==> src/rtl/fft_sample_writer.sv <==
// fft_sample_writer: captures one frame of 2**ADDR_WIDTH samples from a
// valid/ready stream into an internal RAM with a 1-cycle registered read port.
// Optional build macro BIT_REVERSE_EN stores samples at the bit-reversed write
// pointer (decimation-in-time order); otherwise samples land in natural order.
module fft_sample_writer #(
    parameter int unsigned DATA_WIDTH = 32,
    parameter int unsigned ADDR_WIDTH = 6
) (
    input  logic                  clk,
    input  logic                  reset,
    input  logic                  start,
    input  logic                  in_valid,
    input  logic [DATA_WIDTH-1:0] in_data,
    output logic                  in_ready,
    input  logic [ADDR_WIDTH-1:0] rd_addr,
    output logic [DATA_WIDTH-1:0] rd_data,
    output logic [ADDR_WIDTH-1:0] count,
    output logic                  busy,
    output logic                  done,
    output logic                  overflow
);

    localparam int unsigned DEPTH = 2 ** ADDR_WIDTH;

    typedef enum logic [1:0] {
        ST_IDLE    = 2'd0,
        ST_CAPTURE = 2'd1,
        ST_DONE    = 2'd2
    } state_e;

    state_e                  state_q, state_d;
    logic [ADDR_WIDTH-1:0]   wr_ptr_q, wr_ptr_d;
    logic                    overflow_q, overflow_d;
    logic                    busy_q, busy_d;
    logic                    done_q, done_d;
    logic [DATA_WIDTH-1:0]   rd_data_q;
    logic                    wr_en;
    logic [ADDR_WIDTH-1:0]   waddr;

    logic [DATA_WIDTH-1:0]   mem [DEPTH];

`ifdef BIT_REVERSE_EN
    // Reverse bit order of the write pointer over ADDR_WIDTH bits.
    function automatic logic [ADDR_WIDTH-1:0] bit_rev(input logic [ADDR_WIDTH-1:0] a);
        logic [ADDR_WIDTH-1:0] r;
        r = '0;
        for (int i = 0; i < int'(ADDR_WIDTH); i++) begin
            r[i] = a[ADDR_WIDTH-1-i];
        end
        return r;
    endfunction

    assign waddr = bit_rev(wr_ptr_q);
`else
    assign waddr = wr_ptr_q;
`endif

    // Next-state, pointer and overflow logic; status flags follow next state.
    always_comb begin
        state_d    = state_q;
        wr_ptr_d   = wr_ptr_q;
        overflow_d = overflow_q;
        wr_en      = 1'b0;

        unique case (state_q)
            ST_IDLE: begin
                if (start) begin
                    state_d    = ST_CAPTURE;
                    wr_ptr_d   = '0;
                    overflow_d = 1'b0;
                end
            end
            ST_CAPTURE: begin
                if (in_valid) begin
                    wr_en    = 1'b1;
                    wr_ptr_d = ADDR_WIDTH'(wr_ptr_q + 1'b1);
                    if (wr_ptr_q == ADDR_WIDTH'(DEPTH - 1)) begin
                        state_d = ST_DONE;
                    end
                end
            end
            ST_DONE: begin
                if (start) begin
                    state_d    = ST_CAPTURE;
                    wr_ptr_d   = '0;
                    overflow_d = 1'b0;
                end else if (in_valid) begin
                    overflow_d = 1'b1;
                end
            end
            default: begin
                state_d = ST_IDLE;
            end
        endcase

        busy_d = (state_d == ST_CAPTURE);
        done_d = (state_d == ST_DONE);
    end

    // Control registers with synchronous reset.
    always_ff @(posedge clk) begin
        if (reset) begin
            state_q    <= ST_IDLE;
            wr_ptr_q   <= '0;
            overflow_q <= 1'b0;
            busy_q     <= 1'b0;
            done_q     <= 1'b0;
        end else begin
            state_q    <= state_d;
            wr_ptr_q   <= wr_ptr_d;
            overflow_q <= overflow_d;
            busy_q     <= busy_d;
            done_q     <= done_d;
        end
    end

    // Sample RAM write; contents survive reset.
    always_ff @(posedge clk) begin
        if (wr_en && !reset) begin
            mem[waddr] <= in_data;
        end
    end

    // Registered read port; same-address write returns the old word.
    always_ff @(posedge clk) begin
        if (reset) begin
            rd_data_q <= '0;
        end else begin
            rd_data_q <= mem[rd_addr];
        end
    end

    assign in_ready = busy_q;
    assign busy     = busy_q;
    assign done     = done_q;
    assign overflow = overflow_q;
    assign count    = wr_ptr_q;
    assign rd_data  = rd_data_q;

endmodule

==> config.mk <==
export PLATFORM = asap7
export DESIGN_NAME = fft_sample_writer
export DESIGN_NICKNAME = d
export VERILOG_FILES = /design/src/rtl/fft_sample_writer.sv
export SDC_FILE = /design/constraint.sdc
export NUM_CORES = 2
export LEC_CHECK = 0
export BUFFER_PORTS_ARGS = -buffer_cell BUFx4_ASAP7_75t_R
export CORE_MARGIN = 1
export CORE_UTILIZATION = 46
export CORNER = BC
export CTS_BUF_LIST = BUFx4_ASAP7_75t_R BUFx8_ASAP7_75t_R
export CTS_CLUSTER_SIZE = 14
export DETAILED_ROUTE_END_ITERATION = 10
export PLACE_DENSITY_LB_ADDON = 0.12
export SLEW_MARGIN = 20
export SYNTH_ARGS = -nofsm -noshare
export SYNTH_HDL_FRONTEND = slang
export SYNTH_SLANG_ARGS = --single-unit
==> constraint.sdc <==
# times in ps, capacitances in fF
create_clock -name clk -period 340 [get_ports clk]
set_clock_uncertainty 20 [all_clocks]
set_input_delay 85 -clock clk [delete_from_list [all_inputs] [get_ports clk]]
set_output_delay 85 -clock clk [all_outputs]
set_load 2 [all_outputs]
==> asap7_excerpts/config.mk <==
# Some lines of asap7/config.mk
# A value set with ?= is a default, which the design's own settings replace.
export DONT_USE_CELLS          = *x1p*_ASAP7* *xp*_ASAP7*
export DONT_USE_CELLS          += SDF* ICG*
export PLACE_DENSITY ?= 0.60
export MIN_ROUTING_LAYER       ?= M2
export MIN_CLK_ROUTING_LAYER   ?= M4
export MAX_ROUTING_LAYER       ?= M7
==> asap7_excerpts/tech.lef <==
# Some lines of asap7/lef/asap7_tech_1x_201209.lef
LAYER M2
  TYPE ROUTING ;
  DIRECTION HORIZONTAL ;
  WIDTH 0.018 ;
  PITCH 0.045 0.036 ;
END M2
LAYER M3
  TYPE ROUTING ;
  DIRECTION VERTICAL ;
  PITCH 0.036 ;
  WIDTH 0.018 ;
END M3
LAYER M4
  TYPE ROUTING ;
  DIRECTION HORIZONTAL ;
  PITCH 0.048 ;
  WIDTH 0.024 ;
END M4
LAYER M5
  TYPE ROUTING ;
  DIRECTION VERTICAL ;
  PITCH 0.048 ;
  WIDTH 0.024 ;
END M5
LAYER M6
  TYPE ROUTING ;
  DIRECTION HORIZONTAL ;
  PITCH 0.064 ;
  WIDTH 0.032 ;
END M6
LAYER M7
  TYPE ROUTING ;
  DIRECTION VERTICAL ;
  PITCH 0.064 ;
  WIDTH 0.032 ;
  TYPE ROUTING ;
  DIRECTION VERTICAL ;
END M7
# Some lines of asap7/lef/asap7sc7p5t_28_R_1x_220121a.lef
SITE asap7sc7p5t
  CLASS CORE ;
  SIZE 0.054 BY 0.270 ;
END asap7sc7p5t
==> asap7_excerpts/setRC.tcl <==
# Some lines of asap7/setRC.tcl
# kohm/um and fF/um, for estimates until the routed wires are extracted.
set_layer_rc -layer M2 -resistance 4.62311E-02 -capacitance 1.84542E-01
set_layer_rc -layer M3 -resistance 3.63251E-02 -capacitance 1.53955E-01
set_layer_rc -layer M4 -resistance 2.03083E-02 -capacitance 1.89434E-01
set_layer_rc -layer M5 -resistance 1.93005E-02 -capacitance 1.71593E-01
set_layer_rc -layer M6 -resistance 1.18619E-02 -capacitance 1.76146E-01
set_layer_rc -layer M7 -resistance 1.25311E-02 -capacitance 1.47030E-01
set_wire_rc -signal -resistance 3.23151E-02 -capacitance 1.73323E-01
set_wire_rc -clock -resistance 5.13971E-02 -capacitance 1.44549E-01
==> asap7_excerpts/cells.lib <==
/* Parts of the Liberty data used for synthesis and timing (excerpt, values as in the source). It
   holds, for a selection of cell families, the type with the most total area after synthesis. Some
   cells of the worst setup path after layout are included. Delay tables are given for some arcs of
   that path, cut to the rows and columns near its slews and loads. The other tables are samples,
   cut to their first index points. All files have the units and conditions of the first. Other
   cells, attributes and tables are omitted. */
/* asap7/lib/NLDM/asap7sc7p5t_AO_RVT_FF_nldm_211120.lib.gz */
library (asap7sc7p5t_AO_RVT_FF_nldm_211120) {
  delay_model : table_lookup;
  capacitive_load_unit (1,ff);
  leakage_power_unit : "1pW";
  time_unit : "1ps";
  voltage_unit : "1V";
  nom_temperature : 0;
  nom_voltage : 0.77;
  operating_conditions (PVT_0P77V_0C) {
    process : 1;
    temperature : 0;
    voltage : 0.77;
  }
  power_lut_template (power_template_7x7_x1) {
    variable_1 : input_transition_time;
    variable_2 : total_output_net_capacitance;
  }
  cell (AO21x1_ASAP7_75t_R) {
    area : 0.08748;
    leakage_power () {
      value : 82.0151;
    }
    pin (Y) {
      direction : output;
      function : "(A1 * A2) + (B)";
      max_capacitance : 46.08;
      internal_power () {
        related_pin : "B";
        when : "(!A1 * !A2)";
        rise_power (power_template_7x7_x1) {
          index_1 ("5, 10, 20");
          index_2 ("0.72, 1.44, 2.88");
          values ( \
            "0.124563, 0.130423, 0.135505", \
            "0.118582, 0.123404, 0.128664", \
            "0.11508, 0.119451, 0.125006" \
          );
        }
      }
    }
    pin (A1) {
      direction : input;
      capacitance : 0.620008;
      rise_capacitance : 0.620008;
      fall_capacitance : 0.611597;
    }
    pin (A2) {
      direction : input;
      capacitance : 0.634173;
      rise_capacitance : 0.634173;
      fall_capacitance : 0.634001;
    }
    pin (B) {
      direction : input;
      capacitance : 0.634463;
      rise_capacitance : 0.626818;
      fall_capacitance : 0.634463;
    }
  }
}
/* asap7/lib/NLDM/asap7sc7p5t_INVBUF_RVT_FF_nldm_220122.lib.gz */
library (asap7sc7p5t_INVBUF_RVT_FF_nldm_211120) {
  lu_table_template (delay_template_7x7_x1) {
    variable_1 : input_net_transition;
    variable_2 : total_output_net_capacitance;
  }
  cell (BUFx4_ASAP7_75t_R) {
    area : 0.10206;
    pin (Y) {
      direction : output;
      function : "A";
      max_capacitance : 184.32;
      timing () {
        related_pin : "A";
        timing_sense : positive_unate;
        timing_type : combinational;
        cell_rise (delay_template_7x7_x1) {
          index_1 ("40, 80");
          index_2 ("2.88, 5.76, 11.52");
          values ( \
            "27.7883, 30.476, 35.002", \
            "34.7753, 37.6131, 42.2646" \
          );
        }
      }
    }
    pin (A) {
      direction : input;
      capacitance : 0.581966;
      rise_capacitance : 0.581966;
      fall_capacitance : 0.581489;
    }
  }
  cell (INVx1_ASAP7_75t_R) {
    area : 0.04374;
    pin (Y) {
      direction : output;
      function : "!A";
      max_capacitance : 46.08;
      timing () {
        related_pin : "A";
        timing_sense : negative_unate;
        timing_type : combinational;
        cell_rise (delay_template_7x7_x1) {
          index_1 ("20, 40");
          index_2 ("5.76, 11.52, 23.04");
          values ( \
            "23.6779, 38.7117, 68.7532", \
            "30.6086, 45.8807, 76.0423" \
          );
        }
      }
    }
    pin (A) {
      direction : input;
      capacitance : 0.683716;
      rise_capacitance : 0.683678;
      fall_capacitance : 0.683716;
    }
  }
}
/* asap7/lib/NLDM/asap7sc7p5t_SIMPLE_RVT_FF_nldm_211120.lib.gz */
library (asap7sc7p5t_SIMPLE_RVT_FF_nldm_250407) {
  cell (NOR2x1_ASAP7_75t_R) {
    area : 0.08748;
    cell_leakage_power : 45.8729;
    leakage_power () {
      value : 45.8729;
    }
    pin (Y) {
      direction : output;
      function : "(!A * !B)";
      max_capacitance : 46.08;
    }
    pin (A) {
      direction : input;
      capacitance : 1.08944;
      rise_capacitance : 1.05275;
      fall_capacitance : 1.08944;
    }
    pin (B) {
      direction : input;
      capacitance : 1.10419;
      rise_capacitance : 1.10419;
      fall_capacitance : 1.10223;
    }
  }
}
/* asap7/lib/NLDM/asap7sc7p5t_SEQ_RVT_FF_nldm_220123.lib */
library (asap7sc7p5t_SEQ_RVT_FF_nldm_220123) {
  lu_table_template (delay_template_7x7) {
    variable_1 : input_net_transition;
    variable_2 : total_output_net_capacitance;
  }
  power_lut_template (passive_power_template_7x1) {
    variable_1 : input_transition_time;
  }
  cell (DFFHQNx1_ASAP7_75t_R) {
    area : 0.2916;
    leakage_power () {
      value : 150.698;
    }
    pin (QN) {
      direction : output;
      function : "IQN";
      max_capacitance : 46.08;
      timing () {
        related_pin : "CLK";
        timing_sense : non_unate;
        timing_type : rising_edge;
        cell_fall (delay_template_7x7) {
          index_1 ("10, 20");
          index_2 ("2.88, 5.76, 11.52");
          values ( \
            "43.095, 51.954, 66.7169", \
            "45.8049, 54.6668, 69.46" \
          );
        }
      }
    }
    pin (CLK) {
      direction : input;
      capacitance : 0.52201;
      rise_capacitance : 0.517449;
      fall_capacitance : 0.52201;
      internal_power () {
        when : "(!D * !QN)";
        fall_power (passive_power_template_7x1) {
          index_1 ("5, 10, 20");
          values ( \
            "0.729938, 0.724046, 0.718802" \
          );
        }
      }
    }
    pin (D) {
      direction : input;
      capacitance : 0.62135;
      rise_capacitance : 0.62135;
      fall_capacitance : 0.619256;
    }
    ff (IQN,IQNN) {
      clocked_on : "CLK";
      next_state : "!D";
    }
  }
}
Word-level counts from Yosys, hierarchy flattened
Memory sizes are Yosys's and may differ from the RTL's. A register that Yosys moved wholly into a read port is not among the register bits.
Index checks and enable logic that the tools add are counted.
Word-level totals
  logic and storage cells: 39
  memories kept: 1
  input port bits: 42
  bits in registers: 11
  RAM bits: 2048
Cells by class
  multiplexer cells: 15
  $add $sub $neg: 1
  eq/ne operators: 9
  reduce and logical (&&, ||, !) cells: 8
Memories
  mem: words 64, bits a word 32, read ports 1, clocked after Yosys merged registers in 1, wr ports 1, RTL line 40  | logic [DATA_WIDTH-1:0] mem [DEPTH];
Operators by type and width (number)
  $mux W6: 2
  $pmux W6 S2: 1
  $mux W1: 7
  $add A6 B1 Y6 const B: 1
  $eq A6 B6 Y1 const B: 1
  $mux W2: 3
  $reduce_and A3 Y1: 2
  $eq A2 B1 Y1 const B: 2
  $eq A2 B2 Y1 const B: 2
  $ne A2 B2 Y1 const B: 2
  $pmux W2 S2: 1
  $reduce_bool A2 Y1: 2
  $ne A3 B3 Y1 const B: 1
  $logic_not A2 Y1: 1
  $ne A2 B1 Y1 const B: 1
  $pmux W1 S2: 1
  $reduce_or A2 Y1: 1
  $logic_and A1 B1 Y1: 1
  $logic_not A1 Y1: 1

Depth between registers and ports, before layout
  depth in word-level cells: 5
  gate-level depth with buffers: 11

Worst setup path before layout
OpenSTA, ideal clock, no wires.
  path type: input to register
  start point: in reset
  end point: mem mem[0][11]
  setup slack: 39.4 ps
  library setup time: 15.0 ps
  arrival time: 265.5 ps
  stages on the path: 9
  cells stage by stage: BUFx6f -> INVx3 -> AND4x2 -> AND2x4 -> AND3x4 -> AND4x1 -> BUFx6f -> BUFx3 -> AO21x2
On the way
  cells in the longest elaborated chain, start to end: 4
Ends and longest elaborated chain
  start: declaration: RTL line 10  | input logic reset,
  $logic_not A1 Y1: RTL line 119  | if (wr_en && !reset) begin
  $logic_and A1 B1 Y1: RTL line 119
  $mux W1: RTL line 119
  $mux W1 (not written as such): RTL line 120  | mem[waddr] <= in_data;
  end: declaration: RTL line 40
Every way passes these cells.

Worst setup path after layout
  start point: reg wr_ptr_q[2], in the netlist count[2]
  end point: out count[2]
RTL lines
  start: declaration: RTL line 32  | logic [ADDR_WIDTH-1:0] wr_ptr_q, wr_ptr_d;
  start signal: assignment: RTL line 110  | wr_ptr_q <= wr_ptr_d;
  end: declaration: RTL line 17  | output logic [ADDR_WIDTH-1:0] count,
No word-level cell between the ends.

Cells and area after synthesis, for the excerpt's cell types
Instances and area
  DFFHQNx1: number 2089, area of all instances 609.152 um^2
  AO21x1: number 2524, area of all instances 220.800 um^2
  NOR2x1: number 2062, area of all instances 180.384 um^2
  INVx1: number 612, area of all instances 26.769 um^2
  types not in the excerpt (37): number 3679, area of all instances 356.306 um^2
  total: number 10966, area of all instances 1393.411 um^2

Cell delays on the worst setup path of the routed design
Loads are pin plus wire capacitance. Wire resistance can move a delay away from a plain table lookup.
Launch
  path type: register to output
  clock arrival at the launching flip-flop: 98.8 ps
Arc by arc
  DFFHQNx1: pins CLK->QN, edge in and out rise->fall, wire delay to the input 0.0 ps, input slew 11.5 ps, load 5.10 fF, cell delay 50.0 ps
  INVx1: pins A->Y, edge in and out fall->rise, wire delay to the input 0.7 ps, input slew 37.0 ps, load 6.72 fF, cell delay 31.7 ps
  BUFx4: pins A->Y, edge in and out rise->rise, wire delay to the input 1.3 ps, input slew 47.3 ps, load 2.17 fF, cell delay 28.4 ps
End of the path
  arrival time: 211.1 ps
  required time: 235.0 ps
  setup slack: 23.9 ps

==> results.sh <==
export IMPL_num_rows=203
export IMPL_p_leak_nw=994
export IMPL_crit_path_cell_trace="INVx1, BUFx4"
export IMPL_drv_cap=0
export IMPL_synth_xor_xnor_area_share_pct=0
export IMPL_reg2reg_slack_ps=27
export IMPL_drc_errors=0
export IMPL_synthFlopType="DFFHQNx1"
export IMPL_drt_initial_drc_count=2493
export IMPL_syn_area_um2=1390
export IMPL_power_w=0.0193
export IMPL_overflow=0
export IMPL_synth_seq_area_share_pct=43.7
export IMPL_cts_sinks=2089
export IMPL_cts_tree="built"
export IMPL_gp_congestion=0.594
export IMPL_initial_core_util_pct=46.2
export IMPL_dp_hpwl_mm=26.3
export IMPL_synth_cell_type_count=41
export IMPL_fp_coreArea_um2=3010
export IMPL_synth_comb_area_leader="compound AO/OA/AOI/OAI gates"
export IMPL_r2r_start="count[0]$_SDFFE_PP0P_"
export IMPL_hold_path_startpoint="in_data[8]"
export IMPL_required_ps=235
export IMPL_fin_crit_ps=316
export IMPL_clockBufferDepth=4
export IMPL_ant_nets=0
export IMPL_wl_m4_mm=3.97
export IMPL_dieArea_um2=3250
export IMPL_cp_start_kind="flip-flop"
export IMPL_grt_pass1_vias=83900
export IMPL_diodes=0
export IMPL_vias=98700
export IMPL_slew_violations=0
export IMPL_cpPeakStageDelay_ps=50
export IMPL_cpLargestDelayFamily="buffers and inverters"
export IMPL_fill_cells=15000
export IMPL_synth_simple_area_share_pct=22.6
export IMPL_area_growth_pct=6.74
export IMPL_portBuffers=83
export IMPL_via_per_inst=8.37
export IMPL_min_path_type="in -> reg"
export IMPL_placed_cell_area_um2=1420
export IMPL_crit_buf_inv=2
export IMPL_setup_viol=0
export IMPL_cts_root_buffer_cell="BUFx8"
export IMPL_vdd_drop_max_v=0.00519
export IMPL_post_route_period_util_pct=93.0
export IMPL_dr_wl_m3_mm=18.4
export IMPL_hold_violations=0
export IMPL_clock_fmax_ghz=3.16
export IMPL_crit_arrival_ps=211
export IMPL_synth_async_reset_ratio_pct=0
export IMPL_grt_first_pass_wirelength_mm=54.9
export IMPL_fin_nets=11000
export IMPL_numCtsBuffers=244
export IMPL_synthAdderAreaFrac_pct=0
export IMPL_firstDrtPassIters=5
export IMPL_wire_per_inst_um=3.31
export IMPL_clkTransAtPathRegs_ps=11
export IMPL_finish_utilization_pct=49.4
export IMPL_crit_start="count[2]$_SDFFE_PP0P_"
export IMPL_yosys_register_bits=2089
export IMPL_die_x_um=57.0
export IMPL_htreeDepth=4
export IMPL_slew_headroom_pct=27.9
export IMPL_fp_dieH_um=57.0
export IMPL_grt_max_degree=65
export IMPL_top_layer_used="M5"
export IMPL_syn_area_per_cell_um2=0.127
export IMPL_path_max_fanout=7
export IMPL_wl_m2_mm=16.0
export IMPL_setup_ws_ps=23.9
export IMPL_drive_above_1_share_pct=24.1
export IMPL_ios=84
export IMPL_crit_type="reg -> out"
export IMPL_multi_input_area_um2=668
export IMPL_final_cell_area_um2=1490
export IMPL_synth_nets=11000
export IMPL_worst_slew_pin_slew_ps=231
export IMPL_ys_warn_count=1
export IMPL_crit_slowest_cell="DFFHQNx1"
export IMPL_grtUsageTotal_pct=13.8
export IMPL_end_kind="output pin"
export IMPL_outcome="completed"
export IMPL_insertion_delay_ps=101
export IMPL_finalWirelength_mm=39.0
export IMPL_syn_instance_count=11000
export IMPL_rsz0062_at_grt="false"
export IMPL_p_per_area_nw_per_um2=13000
export IMPL_dpl_worst_slack_ps=-26.8
export IMPL_synth_compound_area_share_pct=25.3
export IMPL_seqCellArea_um2=609
-- cells in the mapped netlist (51+ instances only) --
library cell	n	area share (%)
OR3x1	169	1.1
AO21x1	2524	16
OA21x2	51	0.37
OA211x2	699	5.9
AOI21x1	54	0.45
NAND2x1	631	4.0
OR4x1	65	0.48
DFFHQNx1	2089	44
AOI211x1	88	1.1
INVx1	612	1.9
BUFx2	742	3.9
BUFx3	263	1.7
OAI21x1	51	0.43
OR2x2	160	1.0
BUFx6f	62	0.65
AND2x2	353	2.2
AND3x1	81	0.51
NOR2x1	2062	13
-- cell type report --
cell class	instances	share of cell area (%)
clock buffers	405	4.35
clock inverters	22	0.0951
inverters	617	1.83
multi-input cells	7165	44.9
flip-flops and latches	2089	41.0
well taps	611	1.20
repair buffers	887	6.65
-- kinds of logic (layout without fill, tap and decap cells) --
logic type,count (synthesis),after routing
AO/OA/AOI/OAI,3597,3597
AND/OR/NAND/NOR,3568,3568
flip-flops,2089,2089
buffers and inverters,1712,1931
-- metal layers --
metal	GRT usage, %	up-vias
M7	0	-
M6	0	0
M5	1.79	0
M4	3.06	543
M3	27.8	5887
M2	34.7	55700
M1	-	36500
-- worst register-to-register path, stage by stage (launching register included) --
cell,delay (ps)
DFFHQNx1,54
INVx1,24
AND2x4,24
AND3x1,30
BUFx3,21
AND2x2,33
BUFx24,30
NOR2x1,51
AO21x1,18
-- report_power, final --
part / internal, W / total, W / switching, W
clock network: 0.00483 / 0.00825 / 0.00342
logic: 0.000709 / 0.00158 / 0.000871
registers: 0.00941 / 0.00949 / 0.0000829
total: 0.0149 / 0.0193 / 0.00437
-- what timing repair did --
action / 4_1_cts / 5_1_grt
setup buffers: 0 / 0
setup endpoints to repair: 1 / 0
endpoints found under the hold margin: 250 / 11
hold buffers: 33 / 1
gates resized for setup: 1 / 0
-- path summary, 6_finish.rpt --
path | endpoint | cells after the start
min reg2reg | overflow$_SDFFE_PP0P_ | 2
min | mem[50][8]$_DFFE_PP_ | 2
max reg2reg | mem[45][8]$_DFFE_PP_ | 8
max | count[2] | 2
-- registers in the layout (all words and copies together), names as in the netlist --
| register | flops |
|---|---|
| state_q | 2 |
| rd_data | 32 |
| overflow | 1 |
| count | 6 |
| mem | 2048 |
-- metrics by stage --
stage	TNS (ps)	cells	hold slack (ps)
3_5_place_dp	-508	11300	27.4
4_1_cts	0	11800	0.678
3_3_place_gp	-508	11300	26.3
6_report	0	11800	19.5
2_1_floorplan	0	11000	26.9
5_1_grt	0	11800	8.24
-- cell usage in the layout, fill, tap and decap left out, drive strengths merged, types with 82 or more instances in the layout --
master,netlist,layout
AND2,355,355
OR2,160,160
AND3,82,82
DFFHQN,2089,2089
OA211,699,699
AOI211,88,88
BUF,1095,1292
NOR2,2063,2063
NAND2,631,631
AO21,2552,2552
INV,617,639
OR3,169,169
Note: power is estimated with default switching activity, not from simulation.
